$ cat src/rtl/shreg194_pkg.sv
// Shared op codes, chain mode encodings and FSM states for the sn74ls194 chain sequencer.
package shreg194_pkg;

    localparam logic [2:0] OP_NOP  = 3'b000;
    localparam logic [2:0] OP_CLR  = 3'b001;
    localparam logic [2:0] OP_LOAD = 3'b010;
    localparam logic [2:0] OP_SHR  = 3'b011;
    localparam logic [2:0] OP_SHL  = 3'b100;
    localparam logic [2:0] OP_ROR  = 3'b101;
    localparam logic [2:0] OP_ROL  = 3'b110;
    localparam logic [2:0] OP_NOP2 = 3'b111;

    localparam logic [1:0] MODE_HOLD = 2'b00;
    localparam logic [1:0] MODE_SHR  = 2'b01;
    localparam logic [1:0] MODE_SHL  = 2'b10;
    localparam logic [1:0] MODE_LOAD = 2'b11;

    typedef enum logic [2:0] {
        ST_IDLE  = 3'd0,
        ST_CLEAR = 3'd1,
        ST_LOAD  = 3'd2,
        ST_RUN   = 3'd3,
        ST_DONE  = 3'd4
    } state_t;

    function automatic logic is_shift(input logic [2:0] op);
        return (op == OP_SHR) || (op == OP_SHL) || (op == OP_ROR) || (op == OP_ROL);
    endfunction

    // Rotates use the same chain mode as the matching shift; only the serial fill differs.
    function automatic logic [1:0] op_mode(input logic [2:0] op);
        case (op)
            OP_SHR, OP_ROR: return MODE_SHR;
            OP_SHL, OP_ROL: return MODE_SHL;
            default:        return MODE_HOLD;
        endcase
    endfunction

endpackage

$ cat src/rtl/shreg194_cnt.sv
// Loadable down-counter; term flags the last cycle of a run (count == 1).
module shreg194_cnt #(
    parameter int CNT_W = 4
) (
    input  logic             clk,
    input  logic             clr,
    input  logic             load,
    input  logic             dec,
    input  logic [CNT_W-1:0] din,
    output logic [CNT_W-1:0] count,
    output logic             term
);

    always_ff @(posedge clk) begin
        if (clr)       count <= '0;
        else if (load) count <= din;
        else if (dec)  count <= count - CNT_W'(1);
    end

    assign term = (count == CNT_W'(1));

endmodule

$ cat src/rtl/shreg194_ctrl.sv
// Command sequencer for a cascaded sn74ls194 chain (clear/load/shift/rotate by N).
// Define SHREG194_CTRL_VERIFY_EN to add the sticky err readback check after load/clear.
module shreg194_ctrl
    import shreg194_pkg::*;
#(
    parameter int WIDTH = 4,
    parameter int CNT_W = 4
) (
    input  logic             clk,
    input  logic             clr,
    input  logic             cmd_valid,
    output logic             cmd_ready,
    input  logic [2:0]       cmd_op,
    input  logic [CNT_W-1:0] cmd_cnt,
    input  logic [WIDTH-1:0] cmd_data,
    input  logic             cmd_sin,
    output logic             done,
    output logic             reg_clr_n,
    output logic             reg_s1,
    output logic             reg_s0,
    output logic             reg_r,
    output logic             reg_l,
    output logic [WIDTH-1:0] reg_d,
`ifdef SHREG194_CTRL_VERIFY_EN
    output logic             err,
`endif
    input  logic [WIDTH-1:0] reg_q
);

    state_t           state;
    logic [2:0]       op_q;
    logic             sin_q;
    logic [1:0]       mode;
    logic             accept;
    logic             in_run;
    logic [CNT_W-1:0] count;
    logic             term;

    assign accept = cmd_valid && cmd_ready;
    assign in_run = (state == ST_RUN);
    assign reg_s1 = mode[1];
    assign reg_s0 = mode[0];

    shreg194_cnt #(.CNT_W(CNT_W)) u_cnt (
        .clk   (clk),
        .clr   (clr),
        .load  (accept),
        .dec   (in_run),
        .din   (cmd_cnt),
        .count (count),
        .term  (term)
    );

    // Outputs are registered from the next state, so each pin is valid for the whole cycle.
    always_ff @(posedge clk) begin
        if (clr) begin
            state     <= ST_IDLE;
            cmd_ready <= 1'b1;
            done      <= 1'b0;
            reg_clr_n <= 1'b1;
            mode      <= MODE_HOLD;
            reg_d     <= '0;
            op_q      <= OP_NOP;
            sin_q     <= 1'b0;
        end else begin
            done      <= 1'b0;
            reg_clr_n <= 1'b1;
            mode      <= MODE_HOLD;
            reg_d     <= '0;
            cmd_ready <= 1'b0;
            case (state)
                ST_IDLE: begin
                    cmd_ready <= 1'b1;
                    if (accept) begin
                        cmd_ready <= 1'b0;
                        op_q      <= cmd_op;
                        sin_q     <= cmd_sin;
                        if (cmd_op == OP_CLR) begin
                            state     <= ST_CLEAR;
                            reg_clr_n <= 1'b0;
                        end else if (cmd_op == OP_LOAD) begin
                            state <= ST_LOAD;
                            mode  <= MODE_LOAD;
                            reg_d <= cmd_data;
                        end else if (is_shift(cmd_op) && (cmd_cnt != '0)) begin
                            state <= ST_RUN;
                            mode  <= op_mode(cmd_op);
                        end else begin
                            state <= ST_DONE;
                            done  <= 1'b1;
                        end
                    end
                end
                ST_CLEAR, ST_LOAD: begin
                    state <= ST_DONE;
                    done  <= 1'b1;
                end
                ST_RUN: begin
                    if (term) begin
                        state <= ST_DONE;
                        done  <= 1'b1;
                    end else begin
                        mode <= op_mode(op_q);
                    end
                end
                ST_DONE: begin
                    state     <= ST_IDLE;
                    cmd_ready <= 1'b1;
                end
                default: begin
                    state     <= ST_IDLE;
                    cmd_ready <= 1'b1;
                end
            endcase
        end
    end

    // Rotate fill comes straight from live q so the wrapped bit is the one about to fall off.
    always_comb begin
        reg_r = 1'b0;
        reg_l = 1'b0;
        if (in_run) begin
            case (op_q)
                OP_SHR:  reg_r = sin_q;
                OP_ROR:  reg_r = reg_q[WIDTH-1];
                OP_SHL:  reg_l = sin_q;
                OP_ROL:  reg_l = reg_q[0];
                default: ;
            endcase
        end
    end

`ifdef SHREG194_CTRL_VERIFY_EN
    logic [WIDTH-1:0] data_q;

    always_ff @(posedge clk) begin
        if (clr) begin
            data_q <= '0;
            err    <= 1'b0;
        end else if (accept) begin
            data_q <= cmd_data;
            err    <= 1'b0;
        end else if (state == ST_DONE) begin
            if ((op_q == OP_LOAD) && (reg_q != data_q)) err <= 1'b1;
            if ((op_q == OP_CLR) && (reg_q != '0))      err <= 1'b1;
        end
    end
`endif

endmodule

$ cat config.mk
export PLATFORM = ihp-sg13g2
export DESIGN_NAME = shreg194_ctrl
export DESIGN_NICKNAME = d
export VERILOG_FILES = /design/src/rtl/shreg194_pkg.sv /design/src/rtl/shreg194_cnt.sv /design/src/rtl/shreg194_ctrl.sv
export SDC_FILE = /design/constraint.sdc
export NUM_CORES = 1
export LEC_CHECK = 0
export BUFFER_PORTS_ARGS = -buffer_cell sg13g2_buf_2
export CORE_MARGIN = 20
export CORE_UTILIZATION = 47
export CTS_CLUSTER_DIAMETER = 120
export DETAILED_ROUTE_END_ITERATION = 7
export PLACE_DENSITY_LB_ADDON = 0.2
export SYNTH_ARGS = -nofsm -noshare
export SYNTH_HDL_FRONTEND = slang
export SYNTH_SLANG_ARGS = --single-unit
$ cat constraint.sdc
create_clock -name clk -period 0.9 [get_ports clk]
set_input_delay 0.18 -clock clk [delete_from_list [all_inputs] [get_ports clk]]
set_output_delay 0.18 -clock clk [all_outputs]
set_load 0.05 [all_outputs]
# Word level (Yosys, flattened, before mapping)
# Index checks and enable logic that the tools add are counted.
# totals
in_bits	19
reg_bits	20
elab_cells	76
# op_classes
muxes	29
bitwise_logic	3
n_addsub	1
reduce_logical	18
n_eq_ne	16
# ops
op	count
== test 3 bit, second input constant	6
== test 3 x 2 -> 1 bit, second input constant	5
two-way mux 3 bit	5
one-hot mux 2 bit (2 select lines)	3
two-way mux 2 bit	5
OR reduction 2 bit	5
two-way mux 1 bit	9
one-hot mux 3 bit (3 select lines)	1
two-way mux 4 bit	2
== test 3 x 1 -> 1 bit, second input constant	2
one-hot mux 1 bit (2 select lines)	3
OR reduction 3 bit	2
OR reduction 5 bit	1
== test 4 x 1 -> 1 bit, second input constant	1
AND reduction 2 bit	2
nonzero test 4 bit	1
subtractor 4 x 1 -> 4 bit, second input constant	1
logical NOT 3 bit	1
logical OR 1 bit	3
NOT 1 bit	3
one-hot mux 1 bit (3 select lines)	1
logical AND 1 bit	2
inequality test 2 x 1 -> 1 bit, second input constant	1
inequality test 2 bit, second input constant	1
nonzero test 2 bit	1

# Longest topological paths before layout
# Gate-level depths: netlist of the first run.
# depth
depth_word	10
mapped_depth	5

# By module
# A second synthesis of the first run with hierarchy kept.
# hier_totals
cells_unflattened	123
area_unflattened_um2	1977.7
# modules_own_cells
module	instances	area_each_um2	cells_each	seq_area_each_um2
shreg194_ctrl	1	1531.4	94	783.8
shreg194_cnt	1	446.3	29	196.0

# Worst setup path after synthesis of the first run
# No wires, ideal clock.
# synth_timing
path_kind	reg2out
start	register state[2]
end	output port reg_l
required_time_ns	0.720
stages_incl_launch_ff	4
setup_slack_ns	-0.177
t_arrival_ns	0.897
cell_sequence	dfrbpq_1 > nand3b_1 > buf_1 > nor3_1
# synth_between
elab_chain_len	2
# synth_rtl
element	line_no	text
start: declaration	shreg194_ctrl.sv:30	state_t state;
start signal: assignment	shreg194_ctrl.sv:57	state <= ST_IDLE;
start signal: assignment	shreg194_ctrl.sv:79	state <= ST_CLEAR;
start signal: assignment	shreg194_ctrl.sv:82	state <= ST_LOAD;
== test 3 x 2 -> 1 bit	shreg194_ctrl.sv:40	assign in_run = (state == ST_RUN);
two-way mux 1 bit	shreg194_ctrl.sv:122	if (in_run) begin
end: declaration	shreg194_ctrl.sv:22	output logic reg_l,
# No other way between the ends.

# Final worst setup path of the first run
# layout_timing
start	register op_q[1]
end	output port reg_r
# layout_between
elab_chain_len	3
word_cells_on_any_way	4
cone_classes	eq/ne (2); mux (2)
# layout_rtl
element	line_no	text
start: declaration	shreg194_ctrl.sv:31	logic [2:0] op_q;
start signal: assignment	shreg194_ctrl.sv:76	op_q <= cmd_op;
== test 3 bit / == test 3 x 2 -> 1 bit (equally long branches)	shreg194_ctrl.sv:123	case (op_q)
one-hot mux 1 bit (2 select lines) (*)	shreg194_ctrl.sv:123	
two-way mux 1 bit (*)	shreg194_ctrl.sv:122	
end: declaration	shreg194_ctrl.sv:21	output logic reg_r,
# Every way passes the cells marked *; elsewhere a longest branch is shown, timed or not.

==> flow_summary.ini, run 1 <==
[cts]
hold_buffers = 0
cts_buffers = 5
cts_root_buf = buf_2
clock_latency_ns = 0.20
clk_pin_slew_worst_paths_ns = 0.06
cts_sinks = 20
cts.path.max_buffers = 2
cts_tree = built
htreeDepth = 2

[sta]
fmax_ghz = 0.944
timing.final.crit_period_ns = 1.06
hold_ws_ns = 0.131
slew_headroom_pct = 92.4
final-setup-viol-count = 12
hold_viol = 0
clock_skew_ns = 0.0141
rsz0062_at_grt = yes
fin_crit_sh_pct = 118
tns_ns = -0.412
drv_fanout = 0
setup_ws_ns = -0.160
tightest_slew_ns = 0.191
drv_slew = 0

[drt]
vias = 952
detail-route-antenna-nets = 0
viasPerCell = 5.17
wl_metal3_mm = 1.55
wl_mm = 3.78
drt_iter0_markers = 86
drc = 0
drtPass1Iterations = 4
wl_metal2_mm = 2.11
wl_metal4_um = 125
wl_per_cell_um = 20.5

[layout]
finalNetCount = 202
drive_gt1_share_pct = 33.2
n_antenna_cell = 0
synthToLayoutAreaGrowth_pct = 41.9

[job]
max-cap-violations = 0

[global_route]
antenna_found_initial = 0
grt-ovfl-total = 0
grt_pass1_wl_mm = 5.93
grt_max_degree = 9
grt_use_total_pct = 5.26
grt_pass1_vias = 964

[critical_path]
crit_start = op_q[1]
worstPathMaxFanout = 4
slowest_delay_ns = 0.21
cp_cell_sequence = nor2b_2 -> a22oi_1 -> nor3_2 -> buf_8
cp-start-kind = flip-flop
worstSetupPathType = flip-flop to output pin
r2r-start = state[2]
cpMaxStageDelayCell = dfrbpq_2
end_kind = output pin
cp.required_ns = 0.72
arrival_ns = 0.88

[yosys]
ys_seq_elements = 20
synthDistinctLibCells = 27
syn_inst = 104
synthFlopType = dfrbpq_1
ys_seq_area_share_pct = 53.8
yosysWarningCount = 1
syn_avg_cell_area_um2 = 17.5
synthesis.area_um2 = 1820

[floorplan]
rows = 15
die_h_um = 102
die_x_um = 102
dieArea_um2 = 10500
initial_core_util_pct = 51.9
ios = 30
core_um2 = 3510
taps = 0

[pwr]
p_leak_uw = 0.0727
ir_drop_v = 0.00464
powerDensity_nw_per_um2 = 745
power.total_uw = 1930

[placement]
gp_congestion = 0.500
place_ws_ns = -0.0554
hpwl_mm = 2.87
io_buffers = 27

[min_path]
hold_class = input port to flip-flop
worst_hold_startpoint = cmd_data[1]

[outcome]
status = finished with violations
failed_checks = setup timing
[report_power, final]
part / internal [uW] / switching [uW]
Combinational: 136 / 150
Clock: 148 / 196
Sequential: 1270 / 25.4
[cells in the mapped netlist (2+ instances only)]
master / n / area (um2)
dfrbpq_1: 20 / 980
o21ai_1: 11 / 99.8
and2_1: 10 / 90.7
a21oi_1: 8 / 72.6
nand2_1: 5 / 36.3
nand2b_1: 5 / 45.4
nand3_1: 5 / 45.4
inv_1: 4 / 21.8
mux2_1: 4 / 72.6
nor2b_1: 4 / 36.3
nor3_1: 4 / 36.3
or2_1: 4 / 36.3
a22oi_1: 3 / 32.5
nor2_1: 2 / 14.5
nor3_2: 2 / 32.7
xnor2_1: 2 / 29.0
[final cells by class]
| cell class | instances | area [um2] |
|---|---|---|
| Clock buffer | 8 | 67.1 |
| Fill cell | 169 | 925 |
| Inverter | 4 | 21.8 |
| Multi-Input combinational cell | 76 | 822 |
| Sequential cell | 20 | 996 |
| Tie cell | 20 | 145 |
| Timing Repair Buffer | 56 | 533 |
[stage by stage]
stage	instances	util (%)	area, um2
after CTS	179	71.9	2530
after detailed placement	165	65.9	2320
after global placement	165	65.9	2320
final	184	73.6	2590
after global routing	184	73.6	2590
after floorplan	123	-	1960
[critical path, delay by kind of cell, from the launching register on]
| kind | cells | cell delay, ns |
|---|---|---|
| and+or+nand+nor | 2 | 0.24 |
| buffers and inverters | 1 | 0.13 |
| AOI/OAI and AO/OA | 1 | 0.10 |
| DFF | 1 | 0.21 |
[cell usage in the layout (no fill, tap or decap), drive strengths merged, types with 4 or more instances in the layout]
cell / instances
a21oi: 9
and2: 10
buf: 64
dfrbpq: 20
inv: 4
mux2: 4
nand2: 5
nand2b: 5
nand3: 5
nor2b: 4
nor3: 6
o21ai: 11
or2: 4
tiehi: 20
[registers in the layout, summed over array words and instances (netlist names)]
| name | flops |
|---|---|
| cmd_ready | 1 |
| done | 1 |
| mode | 2 |
| op_q | 3 |
| reg_clr_n | 1 |
| reg_d | 4 |
| sin_q | 1 |
| state | 3 |
| u_cnt.count | 4 |
[kinds of logic after synthesis]
family	Yosys count	share of synthesized area, %
AOI/OAI and AO/OA	23	12.0
and+or+nand+nor	46	24.5
muxes	4	3.98
buffers and inverters	7	2.89
other	1	0.398
xor gates and xnor gates	3	2.39
DFF	20	53.8
[repair_timing]
action / CTS / global route
setup endpoints to repair: 11 / 21
pin swaps: 10 / 10
setup buffers: 6 / 6
gates resized for setup: 17 / 11
endpoints found under the hold margin: 0 / 0
[per-layer routing]
layer	part of all wire (%)	global-route usage, %	vias up
Metal3	41	7.35	26
Metal4	3.3	0	0
Metal1	-	-	510
Metal2	56	14.7	416
Metal5	0	0	-
[worst paths after layout]
kind | depth (start not counted) | slack, ns | to
max | 4 | -0.16 | reg_r
min | 2 | 0.13 | reg_d[1]
max reg2reg | 7 | -0.04 | mode[0]
min reg2reg | 2 | 0.35 | mode[0]
No activity file was read; power rests on OpenSTA's default activity.
==> run 2, diff against run 1 <==
Clock period 0.9 ns to 0.87 ns, I/O delays scaled along.
==> flow_summary.ini, run 2 (synthesis results as in run 1) <==
[sta]
slew_headroom_pct = 91.9
final-setup-viol-count = 16
clock_skew_ns = 0.00873
drv_fanout = 0
tns_ns = -0.817
fmax_ghz = 0.971
timing.final.crit_period_ns = 1.03
tightest_slew_ns = 0.204
fin_crit_sh_pct = 118
drv_slew = 0
hold_viol = 0
rsz0062_at_grt = yes
hold_ws_ns = 0.126
setup_ws_ns = -0.160

[drt]
wl_per_cell_um = 20.5
drtPass1Iterations = 4
drc = 0
detail-route-antenna-nets = 0
drt_iter0_markers = 47
wl_mm = 3.71
vias = 930
viasPerCell = 5.14

[critical_path]
slowest_delay_ns = 0.20
cpMaxStageDelayCell = dfrbpq_2
worstPathMaxFanout = 3
worstSetupPathType = flip-flop to output pin
cp.required_ns = 0.70
cp-start-kind = flip-flop
cp_cell_sequence = nand3b_1 -> buf_4 -> nor3_2 -> buf_8
end_kind = output pin
arrival_ns = 0.86

[global_route]
grt_max_degree = 9
antenna_found_initial = 0
grt_pass1_wl_mm = 5.79
grt-ovfl-total = 0
grt_pass1_vias = 935
grt_use_total_pct = 5.19

[outcome]
status = finished with violations
failed_checks = setup timing

[layout]
stdcell_area_um2 = 2570
final_common_cell = buf_2
synthToLayoutAreaGrowth_pct = 40.8
finalNetCount = 199
largest_registers = reg_d x4, u_cnt.count x4
n_antenna_cell = 0
drive_gt1_share_pct = 32.6
final_cell_mix = buf_2 (34), buf_1 (22), tiehi (20)

[placement]
place_ws_ns = -0.105
io_buffers = 27
gp_congestion = 0.521
hpwl_mm = 2.71
placed_area_um2 = 2310

[job]
max-cap-violations = 0

[cts]
cts_buffers = 5
htreeDepth = 2
cts_root_buf = buf_2
cts_sinks = 20
clk_pin_slew_worst_paths_ns = 0.06
cts_tree = built
cts.path.max_buffers = 2
clock_latency_ns = 0.20

[floorplan]
initial_core_util_pct = 51.9
taps = 0
core_um2 = 3510
die_x_um = 102
die_h_um = 102
rows = 15
dieArea_um2 = 10500
ios = 30

[pwr]
ir_drop_v = 0.00858
power.total_uw = 2000
powerDensity_nw_per_um2 = 778
p_leak_uw = 0.0744

[min_path]
hold_class = input port to flip-flop
-- run 2: power breakdown --
part | internal (uW) | switching [uW]
clock network | 153 | 201
logic | 148 | 154
registers | 1310 | 29.5
-- run 2: layer usage --
metal   GRT usage (%)  vias to the layer above  part of all wire [%]  routed length (um)
Metal5              0                        -                     0                   0
Metal4              0                        0                   2.7                 101
Metal3           7.18                       17                    37                1390
Metal2           14.6                      407                    60                2220
Metal1              -                      506                     -                   -
-- run 2: path summary, 6_finish.rpt --
check	depth (start not counted)	end	from	slack [ns]
worst max-delay path	4	reg_r	state[2]	-0.16
worst min-delay path	2	reg_d[1]	cmd_data[1]	0.13
worst max register to register	5	op_q[2]	state[2]	-0.06
worst min register to register	2	mode[0]	op_q[0]	0.34
-- run 2: per-stage QoR --
step / std cells / utilization (%)
6_report: 181 / 73.1
3_5_place_dp: 164 / 65.8
5_1_grt: 181 / 73.1
2_1_floorplan: 123 / -
4_1_cts: 178 / 71.3
3_3_place_gp: 164 / 65.8
-- run 2: critical path, delay by kind of cell (launching register included) --
kind	cells	cell delay [ns]
flip-flops	1	0.20
AND/OR/NAND/NOR	2	0.23
buffers and inverters	2	0.23
-- run 2: area by class of cell --
type                    instances  area [um2]
clock buffers                   8        67.1
fillers                       168         945
inverters                       4        21.8
multi-input cells              76         833
flip-flops and latches         20         989
tie cells                      20         145
repair buffers                 53         510
-- run 2: timing repair --
item	CTS	global route
hold buffers	0	0
pin swaps	10	5
gates resized for setup	18	8
setup endpoints to repair	14	21
setup buffers	6	4
==> run 3, diff against run 2 <==
--- a/config.mk
+++ b/config.mk
@@ -7,8 +7,9 @@
 export LEC_CHECK = 0
 export BUFFER_PORTS_ARGS = -buffer_cell sg13g2_buf_2
-export CORE_MARGIN = 20
-export CORE_UTILIZATION = 47
+export CORE_AREA = 20 20 83 86
+export CTS_BUF_LIST = sg13g2_buf_4
 export CTS_CLUSTER_DIAMETER = 120
 export DETAILED_ROUTE_END_ITERATION = 7
+export DIE_AREA = 0 0 103 106
 export PLACE_DENSITY_LB_ADDON = 0.2
 export SYNTH_ARGS = -nofsm -noshare
==> constraint.sdc (replaced) <==
create_clock -name clk -period 0.87 [get_ports clk]
set_input_delay 0.1305 -clock clk [delete_from_list [all_inputs] [get_ports clk]]
set_output_delay 0.1305 -clock clk [all_outputs]
set_load 0.005 [all_outputs]
==> flow_summary.ini, run 3 (synthesis results as in run 1) <==
[floorplan]
ios = 30
taps = 0
dieArea_um2 = 10900
core_um2 = 3770
die_x_um = 103
die_h_um = 106
initial_core_util_pct = 48.3
rows = 16

[sta]
hold_ws_ns = 0.101
fin_crit_sh_pct = 106
tightest_slew_ns = 0.206
fmax_ghz = 1.08
clock_skew_ns = 0.00191
final-setup-viol-count = 19
hold_viol = 0
slew_headroom_pct = 91.8
rsz0062_at_grt = yes
drv_slew = 0
timing.final.crit_period_ns = 0.926
setup_ws_ns = -0.0555
drv_fanout = 0

[cts]
clock_latency_ns = 0.18
clk_pin_slew_worst_paths_ns = 0.04
hold_buffers = 0
cts_buffers = 5
cts_root_buf = buf_4
cts_tree = built
cts.path.max_buffers = 2
htreeDepth = 2
cts_sinks = 20

[layout]
ff_latch_area_um2 = 989
num-fill-cells = 195
drive_gt1_share_pct = 33.5
multi_input_area_um2 = 824
largest_registers = reg_d x4, u_cnt.count x4
finalNetCount = 194
n_antenna_cell = 0
final_common_cell = buf_2
final_cell_mix = buf_2 (35), tiehi (20), dfrbpq_1 (15)
synthToLayoutAreaGrowth_pct = 35.3

[global_route]
grt-ovfl-total = 0
grt_use_total_pct = 4.45
grt_max_degree = 9
antenna_found_initial = 0
grt_pass1_wl_mm = 5.19
grt_pass1_vias = 878

[drt]
wl_per_cell_um = 19.4
detail-route-antenna-nets = 0
wl_mm = 3.36
drt_iter0_markers = 62
vias = 891
drtPass1Iterations = 4
viasPerCell = 5.15
drc = 0

[min_path]
worst_hold_startpoint = cmd_data[1]
whs_endpoint = reg_d[1]
whs_path_depth = 2
hold_class = input port to flip-flop

[pwr]
switching_share_pct = 16.5
p_leak_uw = 0.0943
p_switching_uw = 327
power.share.sequential_pct = 67.7
intPower_uw = 1660
power_frac_clock_pct = 19.8
powerDensity_nw_per_um2 = 806
ir_drop_v = 0.0189
power_frac_comb_pct = 12.5

[placement]
gp_congestion = 0.527
place_ws_ns = -0.0788
io_buffers = 27
hpwl_mm = 2.63

[critical_path]
rrSetupSlack_ns = -0.05
cp.required_ns = 0.74
r2r_end = u_cnt.count[2]
r2r_cells = 6
worstPathMaxFanout = 2
cp-start-kind = flip-flop
arrival_ns = 0.80
worstSetupPathType = flip-flop to output pin
r2r-start = state[2]
end_kind = output pin

[job]
max-cap-violations = 0

[outcome]
failed_checks = setup timing
status = finished with violations
==> run 3: per-layer routing <==
layer   track usage (%)  up-vias  routed length (um)
Metal1                -      495                   -
Metal4            0.184        0                 158
Metal2             11.9      363                1890
Metal5                0        -                   0
Metal3             6.58       33                1320
==> run 3: stage by stage <==
stage	instances	utilization [%]	total power, uW	cell area (um2)	TNS [ns]
finish	173	65.3	1990	2460	-0.615
global route	173	65.3	2060	2460	-2.02
CTS	169	63.8	1990	2410	-0.705
detailed placement	161	60.3	1570	2280	-0.404
global placement	161	60.3	1570	2280	-0.266
floorplan	123	-	1490	1960	0
==> run 3: final cells by class <==
cell class                      count  area share, %
Sequential cell                    20           40.1
Timing Repair Buffer               48           16.7
Multi-Input combinational cell     76           33.4
Clock buffer                        5           2.95
Tie cell                           20           5.89
Inverter                            4          0.884
==> run 3: worst max path at each step <==
stage	start	end	slack, ns	cells past startpoint
3_5_place_dp	state[2]	u_cnt.count[2]	-0.08	4
6_report	state[2]	reg_l	-0.06	4
2_1_floorplan	state[0]	op_q[1]	0.02	5
4_1_cts	state[2]	reg_l	-0.08	4
3_3_place_gp	state[2]	u_cnt.count[2]	-0.05	4
5_1_grt	state[2]	reg_l	-0.14	4
==> run 3: power by group through the flow <==
stage | registers, uW | logic, uW | clock network (uW)
2_1_floorplan | 1350 | 148 | 0
3_3_place_gp | 1350 | 219 | 0
3_5_place_dp | 1350 | 223 | 0
4_1_cts | 1340 | 236 | 411
5_1_grt | 1350 | 277 | 441
6_report | 1340 | 248 | 394
==> run 3: repair_timing <==
action,4_1_cts,5_1_grt
gates resized for setup,10,10
endpoints found under the setup margin,15,21
pin swaps,9,6
setup buffers,3,4
cloned,0,0
==> run 3: worst max-delay path, stage by stage (launching register included) <==
cell and delay, ns:
dfrbpq_2 0.18, nand3b_1 0.13, buf_2 0.11, nor3_2 0.09, buf_2 0.09
